==> config.mk <==
export PLATFORM = ihp-sg13g2
export DESIGN_NAME = serial_subtractor_flat
export DESIGN_NICKNAME = d
export VERILOG_FILES = /design/src/rtl/serial_subtractor_if.sv /design/src/rtl/serial_subtractor.sv /design/src/flat_wrapper.sv
export SDC_FILE = /design/constraint.sdc
export NUM_CORES = 1
export LEC_CHECK = 0
export BUFFER_PORTS_ARGS = -buffer_cell sg13g2_buf_4
export CAP_MARGIN = 20
export CELL_PAD_IN_SITES_DETAIL_PLACEMENT = 2
export CELL_PAD_IN_SITES_GLOBAL_PLACEMENT = 2
export CORE_ASPECT_RATIO = 0.75
export CORE_UTILIZATION = 40
export CTS_BUF_LIST = sg13g2_buf_8 sg13g2_buf_16
export CTS_CLUSTER_DIAMETER = 30
export CTS_CLUSTER_SIZE = 7
export DETAILED_ROUTE_END_ITERATION = 8
export GPL_TIMING_DRIVEN = 0
export PLACE_DENSITY_LB_ADDON = 0.08
export REMOVE_ABC_BUFFERS = 1
export SLEW_MARGIN = 0
export SYNTH_ARGS = -nofsm -noshare
export SYNTH_HDL_FRONTEND = slang
export SYNTH_SLANG_ARGS = --single-unit
==> constraint.sdc <==
create_clock -name clk -period 2.68 [get_ports clk]
set_input_delay 0 -clock clk [delete_from_list [all_inputs] [get_ports clk]]
set_output_delay 0 -clock clk [all_outputs]
set_load 0.1 [all_outputs]
==> src/rtl/serial_subtractor_if.sv <==
// Start/done handshake bundle for the bit-serial subtractor.
// The master issues operands with start; the slave returns diff/borrow with a done pulse.
interface serial_subtractor_if #(
    parameter int WIDTH = 8
);
    logic             start;
    logic [WIDTH-1:0] a;
    logic [WIDTH-1:0] b;
    logic             busy;
    logic             done;
    logic [WIDTH-1:0] diff;
    logic             borrow;

    modport master (
        output start, a, b,
        input  busy, done, diff, borrow
    );

    modport slave (
        input  start, a, b,
        output busy, done, diff, borrow
    );
endinterface

==> src/rtl/serial_subtractor.sv <==
// Bit-serial two's-complement subtractor: diff = a - b, one bit per clock, LSB first.
// A registered borrow links successive full-subtractor slices; a three-state FSM sequences the operation.
module serial_subtractor #(
    parameter int WIDTH = 8
) (
    input logic                clk,
    input logic                rst_n,
    serial_subtractor_if.slave bus
);
    localparam int            CW   = (WIDTH > 1) ? $clog2(WIDTH) : 1;
    localparam logic [CW-1:0] LAST = CW'(WIDTH - 1);

    typedef enum logic [1:0] {
        ST_IDLE,
        ST_RUN,
        ST_DONE
    } state_e;

    state_e           state_q, state_d;
    logic [WIDTH-1:0] a_sh_q, a_sh_d;
    logic [WIDTH-1:0] b_sh_q, b_sh_d;
    logic [WIDTH-1:0] res_q, res_d;
    logic [WIDTH-1:0] diff_q, diff_d;
    logic             bin_q, bin_d;
    logic             borrow_q, borrow_d;
    logic [CW-1:0]    cnt_q, cnt_d;

    logic a_bit, b_bit, d_bit, bout;
    logic accept;

    // Full-subtractor slice on the current LSBs and the registered borrow.
    assign a_bit  = a_sh_q[0];
    assign b_bit  = b_sh_q[0];
    assign d_bit  = a_bit ^ b_bit ^ bin_q;
    assign bout   = (~a_bit & b_bit) | (~(a_bit ^ b_bit) & bin_q);
    assign accept = (state_q != ST_RUN) && bus.start;

    always_ff @(posedge clk) begin
        if (!rst_n) begin
            state_q  <= ST_IDLE;
            a_sh_q   <= '0;
            b_sh_q   <= '0;
            res_q    <= '0;
            diff_q   <= '0;
            bin_q    <= 1'b0;
            borrow_q <= 1'b0;
            cnt_q    <= '0;
        end else begin
            // NOTE: non-blocking assignments let every register sample the pre-edge values, so ordering here is irrelevant.
            state_q  <= state_d;
            a_sh_q   <= a_sh_d;
            b_sh_q   <= b_sh_d;
            res_q    <= res_d;
            diff_q   <= diff_d;
            bin_q    <= bin_d;
            borrow_q <= borrow_d;
            cnt_q    <= cnt_d;
        end
    end

    always_comb begin
        // NOTE: every next-state value defaults to its hold value first, so no path can infer a latch.
        state_d  = state_q;
        a_sh_d   = a_sh_q;
        b_sh_d   = b_sh_q;
        res_d    = res_q;
        diff_d   = diff_q;
        bin_d    = bin_q;
        borrow_d = borrow_q;
        cnt_d    = cnt_q;

        case (state_q)
            ST_IDLE: begin
                if (bus.start) state_d = ST_RUN;
            end
            ST_RUN: begin
                a_sh_d = a_sh_q >> 1;
                b_sh_d = b_sh_q >> 1;
                res_d  = {d_bit, res_q[WIDTH-1:1]};
                bin_d  = bout;
                if (cnt_q == LAST) begin
                    // Result registers change only here, so partial sums never reach the outputs.
                    state_d  = ST_DONE;
                    diff_d   = {d_bit, res_q[WIDTH-1:1]};
                    borrow_d = bout;
                    cnt_d    = '0;
                end else begin
                    cnt_d = cnt_q + 1'b1;
                end
            end
            ST_DONE: begin
                state_d = bus.start ? ST_RUN : ST_IDLE;
            end
            default: state_d = ST_IDLE;
        endcase

        if (accept) begin
            a_sh_d = bus.a;
            b_sh_d = bus.b;
            res_d  = '0;
            bin_d  = 1'b0;
            cnt_d  = '0;
        end
    end

    assign bus.busy   = (state_q == ST_RUN);
    assign bus.done   = (state_q == ST_DONE);
    assign bus.diff   = diff_q;
    assign bus.borrow = borrow_q;
endmodule
==> src/flat_wrapper.sv <==
// flat-port wrapper written by rule: the top's interface ports become plain ports
module serial_subtractor_flat 
#(
    parameter int WIDTH = 8
)
  (clk, rst_n, bus_start, bus_a, bus_b, bus_busy, bus_done, bus_diff, bus_borrow);
  serial_subtractor_if #(.WIDTH(WIDTH)) bus_i ();
  input logic clk;
  input logic rst_n;
  input wire logic [$bits(bus_i.start)-1:0] bus_start;
  input wire logic [$bits(bus_i.a)-1:0] bus_a;
  input wire logic [$bits(bus_i.b)-1:0] bus_b;
  output wire logic [$bits(bus_i.busy)-1:0] bus_busy;
  output wire logic [$bits(bus_i.done)-1:0] bus_done;
  output wire logic [$bits(bus_i.diff)-1:0] bus_diff;
  output wire logic [$bits(bus_i.borrow)-1:0] bus_borrow;
  assign bus_i.start = bus_start;
  assign bus_i.a = bus_a;
  assign bus_i.b = bus_b;
  assign bus_busy = bus_i.busy;
  assign bus_done = bus_i.done;
  assign bus_diff = bus_i.diff;
  assign bus_borrow = bus_i.borrow;
  serial_subtractor #(.WIDTH(WIDTH)) u_core (.clk(clk), .rst_n(rst_n), .bus(bus_i));
endmodule
==> results of run 1 <==
## path summary, 6_finish.rpt
check                    start               end  slack (ns)  depth (start not counted)
max          u_core.state_q[1]   u_core.cnt_q[0]        1.13                          8
min                   bus_a[7]  u_core.a_sh_q[7]        0.08                          4
max reg2reg  u_core.state_q[1]   u_core.cnt_q[0]        1.13                          8
min reg2reg   u_core.a_sh_q[7]  u_core.a_sh_q[7]        0.31                          2
## cell families after synthesis
group	after synthesis	share of synthesized area
AND/OR/NAND/NOR	85	0.211
AO/OA/AOI/OAI	44	0.120
flip-flops	38	0.555
buffers and inverters	16	0.0465
multiplexers	8	0.0438
XOR/XNOR	5	0.0216
other	1	0.00216
## cells in the final DEF (no fill, tap or decap), drive strengths merged
| master | synthesis | routed |
|---|---|---|
| a22oi | 1 | 1 |
| tiehi | 1 | 38 |
| inv | 3 | 5 |
| nand2 | 32 | 32 |
| mux2 | 8 | 8 |
| buf | 13 | 57 |
| dfrbpq | 38 | 38 |
| nand3 | 3 | 3 |
| nor2b | 3 | 3 |
| nor2 | 7 | 7 |
| xor2 | 2 | 2 |
| a21oi | 24 | 24 |
| xnor2 | 3 | 3 |
| nand2b | 1 | 1 |
| and2 | 39 | 39 |
| o21ai | 19 | 19 |
## final cells by class
cell class                      count  area (sq um)  share of cell area
Clock buffer                        9           212              0.0497
Clock inverter                      2          10.9             0.00255
Inverter                            3          20.0             0.00467
Multi-Input combinational cell    142          1330               0.312
Sequential cell                    38          1860               0.436
Tie cell                           38           276              0.0646
Timing Repair Buffer               48           559               0.131
## sequential cells by signal, indices dropped and copies added (netlist names)
register	count
u_core.bus.diff	8
u_core.cnt_q	3
u_core.res_q	7
u_core.state_q	2
u_core.b_sh_q	8
u_core.a_sh_q	8
u_core.bus.borrow	1
u_core.bin_q	1
## metrics by stage
step                utilization  power, uW
floorplan                     -        849
global placement          0.492        881
detailed placement        0.509        893
CTS                       0.537       1290
global route              0.537       1330
finish                    0.537       1290
## worst max-delay path, delay by kind of cell (launching register included)
family | cells | cell delay, ns
simple gates | 2 | 0.21
flops | 1 | 0.17
compound gates | 1 | 0.25
buf+inv | 5 | 0.80
## layer usage
layer	wire length, um	share of wire	up-vias	track usage
Metal3	2880	0.44	8	0.0999
Metal2	3580	0.55	632	0.154
Metal5	0	0	-	0
Metal1	-	-	807	-
Metal4	50	0.0077	0	0
## power by group
group	switching [uW]	internal, uW	total, uW
logic	52.5	37.4	89.9
clock network	149	248	398
registers	7.83	790	798
==> key figures, run 1 <==
Clock network
  • Clock buffer depth: 2
  • Post-CTS Setup Bufs: 0
  • CTS tree: built
  • Root buffer cell: buf_8
  • CTS H-Tree Depth: 3
  • Reg clk slew, reported paths: 0.03 ns
  • Post-cts resize count: 0
  • CTS Buf Count: 9
  • Worst-skew pair later-pin latency: 0.17 ns
  • Clk sinks: 38
  • CTS Hold Bufs: 0

Timing
  • Final hold viol count: 0
  • Hold_ws: 0.0762 ns
  • Actual slew at the worst max-slew pin: 0.241 ns
  • Fin Clk Skew: 0.00223 ns
  • Fmax achieved: 646 MHz
  • Final setup vio count: 0
  • Fin crit period: 1.55 ns
  • Max_slew headroom: 0.904
  • Fin. max-slew vios: 0
  • Pins over their fanout limit: 0
  • Final cycle utilization of the critical path: 0.578
  • Final setup margin: 1.13 ns
  • Sum Neg Setup Slack: 0 ns
  • RSZ-0062 raised after global routing: no

Layout
  • Fin nets: 299
  • Share of cells above drive strength 1: 0.154
  • Area Growth Syn to Fin: 27.3%
  • Post-route cell area: 4270 sq um
  • # fillers: 509
  • ANT cells: 0
  • Final std cells w/o fill: 280

Routing
  • Total wire length after detailed routing: 6510 um
  • Post-route ant nets: 0
  • First-pass DRT Iterations: 4
  • DRT iter0 DRCs: 45
  • Via count: 1,447
  • Vias/cell: 5.17
  • DRC errors left: 0
  • Routed length per instance: 23.2 um

Placed design
  • GP Congestion: 0.467
  • Placed insts: 269
  • DP HPWL: 5060 um
  • Place WS: 1.13 ns
  • PortBufs: 29
  • Cell area after placement: 4050 sq um

Logic synthesis
  • Post-synthesis cell count: 197
  • Top post-synthesis cells by area: dfrbpq_1 (55%), and2_1 (11%), nand2_1 (6.9%)
  • Post-synth top area share: 0.555
  • FF+latch count, synth: 38
  • Main synth FF type: dfrbpq_1
  • Mean Syn Cell Area: 17.0 sq um
  • Synth Warn #: 1
  • Sequential area share after synthesis: 0.555
  • Post-synthesis cell area: 3350 sq um
  • Synth cell count leaders: and2_1 (39), dfrbpq_1 (38), nand2_1 (32)
  • Unique masters post-synth: 21
  • Count leader, synth: and2_1
  • Biggest area consumer among synthesized cells: dfrbpq_1

Pwr
  • Pwr per Cell Area: 301 nW/um^2
  • Leak: 0.246 uW
  • Max IR drop VDD: 3050 uV

Floorplanning
  • Die Span Y: 114 um
  • Initial Util: 0.422
  • Row cnt: 20
  • Core Area: 7950 sq um
  • Tapcell count: 0
  • Io pins: 30
  • Die area: 16,100 sq um
  • Die Wd: 141 um

Critical path
  • Critical path arrival: 1.59 ns
  • Startpoint types: flop
  • Crit Path Max Fanout: 8
  • CP max-delay cell: o21ai_1
  • Critical Path RT: 2.72 ns
  • CP max stage delay: 0.25 ns
  • Crit path top cell by count: buf_1
  • CP cell instances: nand2b_2 > buf_1 > inv_2 > buf_1 > buf_1 > o21ai_1 > buf_1 > nor2_1
  • Crit Path Category: reg2reg
  • Worst Setup End Kind: flop

GRT
  • Initial antenna violation count: 0
  • Total track usage: 0.0616
  • Total congestion overflow: 0
  • Number of global-route vias before repair: 1,665
  • First-pass GRT wire length: 10,700 um
  • Largest net degree at the start of global routing: 9

Worst hold path
  • Hold/Removal Path Class: in2reg

Status
  • Status: finished clean

Job
  • Max_cap viols: 0
No activity file was read; power rests on OpenSTA's default activity.
==> inputs of run 2 (changes only) <==
--- a/config.mk
+++ b/config.mk
@@ -5,12 +5,13 @@
 export SDC_FILE = /design/constraint.sdc
 export NUM_CORES = 1
 export LEC_CHECK = 0
+export ABC_AREA = 1
 export BUFFER_PORTS_ARGS = -buffer_cell sg13g2_buf_4
 export CAP_MARGIN = 20
 export CELL_PAD_IN_SITES_DETAIL_PLACEMENT = 2
 export CELL_PAD_IN_SITES_GLOBAL_PLACEMENT = 2
 export CORE_ASPECT_RATIO = 0.75
-export CORE_UTILIZATION = 40
+export CORE_UTILIZATION = 33
 export CTS_BUF_LIST = sg13g2_buf_8 sg13g2_buf_16
 export CTS_CLUSTER_DIAMETER = 30
 export CTS_CLUSTER_SIZE = 7
==> constraint.sdc (replaced) <==
create_clock -name clk -period 1.4 [get_ports clk]
set_input_delay 0 -clock clk [delete_from_list [all_inputs] [get_ports clk]]
set_output_delay 0 -clock clk [all_outputs]
set_load 0.1 [all_outputs]
==> run 2 against run 1 <==
  * Clock-buffer cell count unchanged
  * Non-clock buffer count up 2
  * Hold slack worse by 0.067 ns
  * Via count up 11%
  * Die area up 17%
  * Routed wire length up 13%
  * Cell count up 14%
  * Sequential power up 92%
  * Critical path depth up 2
  * Largest cell class unchanged
  * Largest power group unchanged
  * Critical path type unchanged
  * Utilization down 8.4 points
  * Sequential share of layout area down 1.4 points
  * Maximum frequency up 24%
==> key figures, run 2 <==
Status
  • Status: finished clean

Routing
  • Metal4 WL post-DR: 7 um
  • First-pass DRT Iterations: 4
  • Routed length per instance: 22.9 um
  • Metal2 Routed Length: 4210 um
  • Vias/cell: 5.02
  • DRC errors left: 0
  • Post-route ant nets: 0
  • Via count: 1,607
  • WL Metal3: 3120 um
  • Total wire length after detailed routing: 7330 um
  • DRT iter0 DRCs: 65

Timing
  • Final setup vio count: 0
  • Final hold viol count: 0
  • Final setup margin: 0.150 ns
  • Sum Neg Setup Slack: 0 ns
  • Pins over their fanout limit: 0
  • Fin. max-slew vios: 0
  • Fin crit period: 1.25 ns
  • Actual slew at the worst max-slew pin: 0.215 ns
  • Fmax achieved: 800 MHz
  • Final cycle utilization of the critical path: 0.893
  • RSZ-0062 raised after global routing: no
  • Max_slew headroom: 0.914
  • Fin Clk Skew: 0.00128 ns

Logic synthesis
  • Count leader, synth: nand2_1
  • Biggest area consumer among synthesized cells: dfrbpq_1
  • Synth cell count leaders: nand2_1 (71), dfrbpq_1 (38), nor2_1 (35)
  • FF+latch count, synth: 38
  • Post-synthesis cell count: 231
  • Sequential area share after synthesis: 0.543
  • Main synth FF type: dfrbpq_1
  • Unique masters post-synth: 18
  • Top post-synthesis cells by area: dfrbpq_1 (54%), nand2_1 (15%), nor2_1 (7.4%)
  • Mean Syn Cell Area: 14.8 sq um
  • Post-synthesis cell area: 3430 sq um
  • Synth Warn #: 1
  • Post-synth top area share: 0.543

GRT
  • First-pass GRT wire length: 12,100 um
  • Total track usage: 0.0586
  • Initial antenna violation count: 0
  • Number of global-route vias before repair: 1,840
  • Total congestion overflow: 0
  • Largest net degree at the start of global routing: 9

Clock network
  • Clock buffer depth: 2
  • CTS Buf Count: 9
  • Clk sinks: 38
  • CTS tree: built
  • CTS H-Tree Depth: 3
  • Root buffer cell: buf_8
  • Worst-skew pair later-pin latency: 0.17 ns
  • Reg clk slew, reported paths: 0.03 ns

Critical path
  • Worst Setup EP: u_core.res_q[7]
  • Beginning of the critical path: u_core.state_q[1]
  • Worst Setup End Kind: flop
  • RR Startpoint: u_core.state_q[1]
  • Reg2Reg Depth: 10
  • Startpoint types: flop
  • Flop2flop setup slack: 0.15 ns
  • Crit Path Max Fanout: 8
  • Critical path arrival: 1.29 ns
  • Crit Path Category: reg2reg
  • Critical Path RT: 1.44 ns
  • Reg2Reg Capture Point: u_core.res_q[7]

Placed design
  • Place WS: -0.0628 ns
  • GP Congestion: 0.460
  • Placed insts: 308
  • PortBufs: 29
  • DP HPWL: 5620 um

Layout
  • Area Growth Syn to Fin: 28.8%
  • ANT cells: 0
  • Commonest non-fill, non-tap cell in the layout: nand2_1
  • Util after Layout: 0.453
  • Most frequent cells in the layout: nand2_1 (71), dfrbpq_1 (38), tiehi (38), nor2_1 (35), buf_4 (30)
  • Share of cells above drive strength 1: 0.156
  • Final std cells w/o fill: 320
  • Fin nets: 339

Worst hold path
  • Hold/Removal Path Class: in2reg

Floorplanning
  • Die area: 18,800 sq um
  • Initial Util: 0.352
  • Die Wd: 153 um
  • Row cnt: 22
  • Core Area: 9740 sq um
  • Die Span Y: 123 um
  • Tapcell count: 0
  • Io pins: 30

Pwr
  • Leak: 0.348 uW
  • Max IR drop VDD: 6300 uV
  • Pwr per Cell Area: 564 nW/um^2

Job
  • Max_cap viols: 0
## run 2: cell types whose count changed in the layout (fill, tap and decap cells not counted), moves of 15 or more
cell,previous run,this run
and2_1,39,0
nand2_1,32,71
nor2_1,6,35
o21ai_1,19,0
nand3_1,3,18
nor2b_1,3,18
## run 2: cell families after synthesis
logic type | after synthesis | synth area share
AOI/OAI and AO/OA | 18 | 0.0482
and+or+nand+nor | 156 | 0.361
buffers and inverters | 18 | 0.0456
other | 1 | 0.00212
DFF | 38 | 0.543
## run 2: worst min-delay path by stage
stage / from / endpoint / depth (start not counted)
finish: bus_a[7] / u_core.a_sh_q[7] / 3
global route: rst_n / u_core.bus.diff[7] / 3
CTS: rst_n / u_core.bus.diff[7] / 3
detailed placement: bus_b[7] / u_core.b_sh_q[7] / 3
global placement: rst_n / u_core.bus.borrow / 3
floorplan: rst_n / u_core.bus.borrow / 2
## run 2: through the flow
| step | cell area (sq um) | hold slack, ns | power (uW) |
|---|---|---|---|
| 3_3_place_gp | 4010 | 0.173 | 1700 |
| 2_1_floorplan | 3590 | 0.0858 | 1640 |
| 5_1_grt | 4410 | 0.00655 | 2580 |
| 3_5_place_dp | 4160 | 0.185 | 1730 |
| 4_1_cts | 4400 | 0.00215 | 2510 |
| 6_report | 4410 | 0.00950 | 2490 |
## run 2: final cells by class
| cell class | count | area, sq um |
|---|---|---|
| flip-flops and latches | 38 | 1860 |
| repair buffers | 50 | 595 |
| fillers | 646 | 5330 |
| clock inverters | 2 | 10.9 |
| tie cells | 38 | 276 |
| inverters | 9 | 54.4 |
| clock buffers | 9 | 212 |
| multi-input cells | 174 | 1400 |
## run 2: power breakdown
group,internal (uW),switching (uW),total [uW]
registers,1510,13.1,1530
clock network,476,295,771
logic,74.1,116,190
total,2060,424,2490
## run 2: routing by layer
layer | GRT usage | up-vias | part of all wire
Metal5 | 0 | - | 0
Metal4 | 0 | 0 | 0.00095
Metal3 | 0.0934 | 4 | 0.42
Metal2 | 0.147 | 693 | 0.57
Metal1 | - | 910 | -
## run 2: worst max-delay path: stages, from the launching register on
cell	delay, ns
dfrbpq_1	0.20
inv_4	0.03
nand2_2	0.04
buf_1	0.12
buf_4	0.13
nand2_2	0.05
buf_2	0.15
nand2_2	0.09
buf_2	0.14
nor2_2	0.06
nor2b_1	0.11
## run 2: timing repair
| action | in CTS | in global routing |
|---|---|---|
| pin swaps | 0 | 0 |
| gates cloned | 0 | 0 |
| setup buffers | 0 | 0 |
| hold buffers | 1 | 0 |
| gates resized for setup | 2 | 3 |
| endpoints found under the hold margin | 1 | 0 |
| endpoints found under the setup margin | 8 | 7 |
==> inputs of run 3 (changes only) <==
--- a/config.mk
+++ b/config.mk
@@ -6,16 +6,16 @@
 export NUM_CORES = 1
 export LEC_CHECK = 0
 export ABC_AREA = 1
-export BUFFER_PORTS_ARGS = -buffer_cell sg13g2_buf_4
 export CAP_MARGIN = 20
 export CELL_PAD_IN_SITES_DETAIL_PLACEMENT = 2
 export CELL_PAD_IN_SITES_GLOBAL_PLACEMENT = 2
 export CORE_ASPECT_RATIO = 0.75
-export CORE_UTILIZATION = 33
+export CORE_UTILIZATION = 35
 export CTS_BUF_LIST = sg13g2_buf_8 sg13g2_buf_16
 export CTS_CLUSTER_DIAMETER = 30
 export CTS_CLUSTER_SIZE = 7
 export DETAILED_ROUTE_END_ITERATION = 8
+export DONT_BUFFER_PORTS = 1
 export GPL_TIMING_DRIVEN = 0
 export PLACE_DENSITY_LB_ADDON = 0.08
 export REMOVE_ABC_BUFFERS = 1
==> run 3 against run 2 <==
  * Setup slack got worse by 0.0030 ns
  * Critical path type unchanged
  * Total power decreased by 1.5%
  * Largest cell class unchanged
  * Utilization decreased by 2.7 points
==> key figures, run 3 (synthesis gave the netlist of run 2 again) <==
GRT
  • Largest net degree at the start of global routing: 13
  • Initial antenna violation count: 0
  • Total track usage: 0.0554
  • Total congestion overflow: 0
  • First-pass GRT wire length: 10,800 um
  • Number of global-route vias before repair: 1,734

Layout
  • Fin nets: 310
  • Area Growth Syn to Fin: 17.5%
  • ANT cells: 0
  • Area of the multi-input gates: 1400 sq um
  • Util after Layout: 0.425
  • Reg area: 1860 sq um
  • Commonest non-fill, non-tap cell in the layout: nand2_1
  • # fillers: 674
  • Most frequent cells in the layout: nand2_1 (71), dfrbpq_1 (38), tiehi (38), nor2_1 (35)
  • Share of cells above drive strength 1: 0.0756

Floorplanning
  • Die Span Y: 121 um
  • Io pins: 30
  • Row cnt: 22
  • Tapcell count: 0
  • Core Area: 9460 sq um
  • Die area: 18,000 sq um
  • Die Wd: 149 um
  • Initial Util: 0.362

Critical path
  • CP max-delay cell: dfrbpq_1
  • CP cell instances: inv_4 > nand2_2 > buf_2 > buf_4 > nand2_2 > buf_2 > nand2_2 > buf_2 > nor2_2 > nor2b_1
  • Critical path arrival: 1.30 ns
  • Startpoint types: flop
  • Critical Path RT: 1.44 ns
  • Crit Path Max Fanout: 8
  • RR Startpoint: u_core.state_q[1]
  • Worst Setup End Kind: flop
  • Reg2Reg Depth: 10
  • CP max stage delay: 0.19 ns
  • Reg2Reg Capture Point: u_core.res_q[7]
  • Flop2flop setup slack: 0.15 ns
  • Crit Path Category: reg2reg

Timing
  • Fmax achieved: 798 MHz
  • Final setup vio count: 0
  • RSZ-0062 raised after global routing: no
  • Fin Clk Skew: 0.00242 ns
  • Fin crit period: 1.25 ns
  • Fin. max-slew vios: 0
  • Final cycle utilization of the critical path: 0.895
  • Max_slew headroom: 0.665
  • Pins over their fanout limit: 0
  • Sum Neg Setup Slack: 0 ns
  • Final hold viol count: 0
  • Actual slew at the worst max-slew pin: 0.839 ns

Pwr
  • Switch share: 0.166
  • Clk pwr share: 0.312
  • Max IR drop VDD: 11,100 uV
  • Power share of the combinational group: 0.065
  • Int Power: 2040 uW
  • Power Total: 2450 uW
  • Leak: 0.340 uW
  • Pwr per Cell Area: 609 nW/um^2
  • Sequential power share: 0.623
  • Sw power: 408 uW

Clock network
  • CTS Buf Count: 9
  • Reg clk slew, reported paths: 0.03 ns
  • Clock buffer depth: 2
  • Root buffer cell: buf_8
  • Clk sinks: 38
  • CTS H-Tree Depth: 3
  • CTS tree: built
  • Worst-skew pair later-pin latency: 0.17 ns

Routing
  • Via count: 1,501
  • DRT iter0 DRCs: 48
  • Vias/cell: 5.16
  • Post-route ant nets: 0
  • DRC errors left: 0
  • Routed length per instance: 23.2 um
  • First-pass DRT Iterations: 4
  • Total wire length after detailed routing: 6750 um

Placed design
  • GP Congestion: 0.454
  • PortBufs: 0
  • DP HPWL: 5220 um

Worst hold path
  • HP Start: bus_start
  • WHS Endpoint: u_core.b_sh_q[0]
  • Hold depth: 3
  • Hold/Removal Path Class: in2reg

Status
  • Status: finished clean

Job
  • Max_cap viols: 0
## run 3: changes by cell type in the layout (fill, tap and decap cells not counted), sizes merged
| cell | delta |
|---|---|
| dlygate4sd3 | +3 |
| buf | -32 |
## run 3: worst max-delay path by stage
stage | from | to | slack, ns | cells past startpoint
floorplan | u_core.state_q[0] | u_core.bus.diff[7] | -0.60 | 6
global placement | u_core.state_q[0] | u_core.bus.diff[7] | -1.34 | 6
detailed placement | u_core.state_q[0] | u_core.a_sh_q[6] | -0.15 | 9
CTS | u_core.state_q[1] | u_core.res_q[7] | 0.02 | 10
global route | u_core.state_q[1] | u_core.res_q[7] | 0.002 | 10
finish | u_core.state_q[1] | u_core.res_q[7] | 0.15 | 10
## run 3: power by group through the flow
stage,sequential (uW),clock [uW],combinational (uW)
floorplan,1540,0,102
global placement,1540,0,133
detailed placement,1540,0,148
CTS,1530,790,159
global route,1530,827,183
finish,1530,765,159
## run 3: layout make-up
class                           count  area share
Clock buffer                        9      0.0528
Clock inverter                      2     0.00271
Inverter                            9      0.0135
Multi-Input combinational cell    174       0.348
Sequential cell                    38       0.463
Tie cell                           38      0.0685
Timing Repair Buffer               21      0.0518
## run 3: timing repair
item / CTS / global route
resized for setup: 4 / 3
cloned: 0 / 0
endpoints found under the hold margin: 9 / 0
setup buffers: 0 / 0
hold buffers: 4 / 0
endpoints found under the setup margin: 12 / 6
## run 3: routing by layer
layer | global-route usage | up-vias | routed length (um)
Metal4 | 0 | 0 | 37
Metal2 | 0.134 | 640 | 3730
Metal3 | 0.0921 | 12 | 2980
Metal5 | 0 | - | 0
Metal1 | - | 849 | -
## run 3: worst max-delay path: cells and delay by family, from the launching register on
| family | cells | cell delay (ns) |
|---|---|---|
| buffers and inverters | 5 | 0.57 |
| flip-flops | 1 | 0.19 |
| AND/OR/NAND/NOR | 5 | 0.36 |
## run 3: per-stage QoR
step | std cells | area (sq um) | hold WS [ns] | worst slack (ns)
6_report | 291 | 4020 | 0.00144 | 0.147
5_1_grt | 291 | 4020 | 0.00231 | 0.00168
3_5_place_dp | 276 | 3720 | 0.0934 | -0.154
2_1_floorplan | 259 | 3590 | 0.0858 | -0.597
4_1_cts | 291 | 4010 | 0.000117 | 0.0232
3_3_place_gp | 259 | 3590 | 0.0921 | -1.34
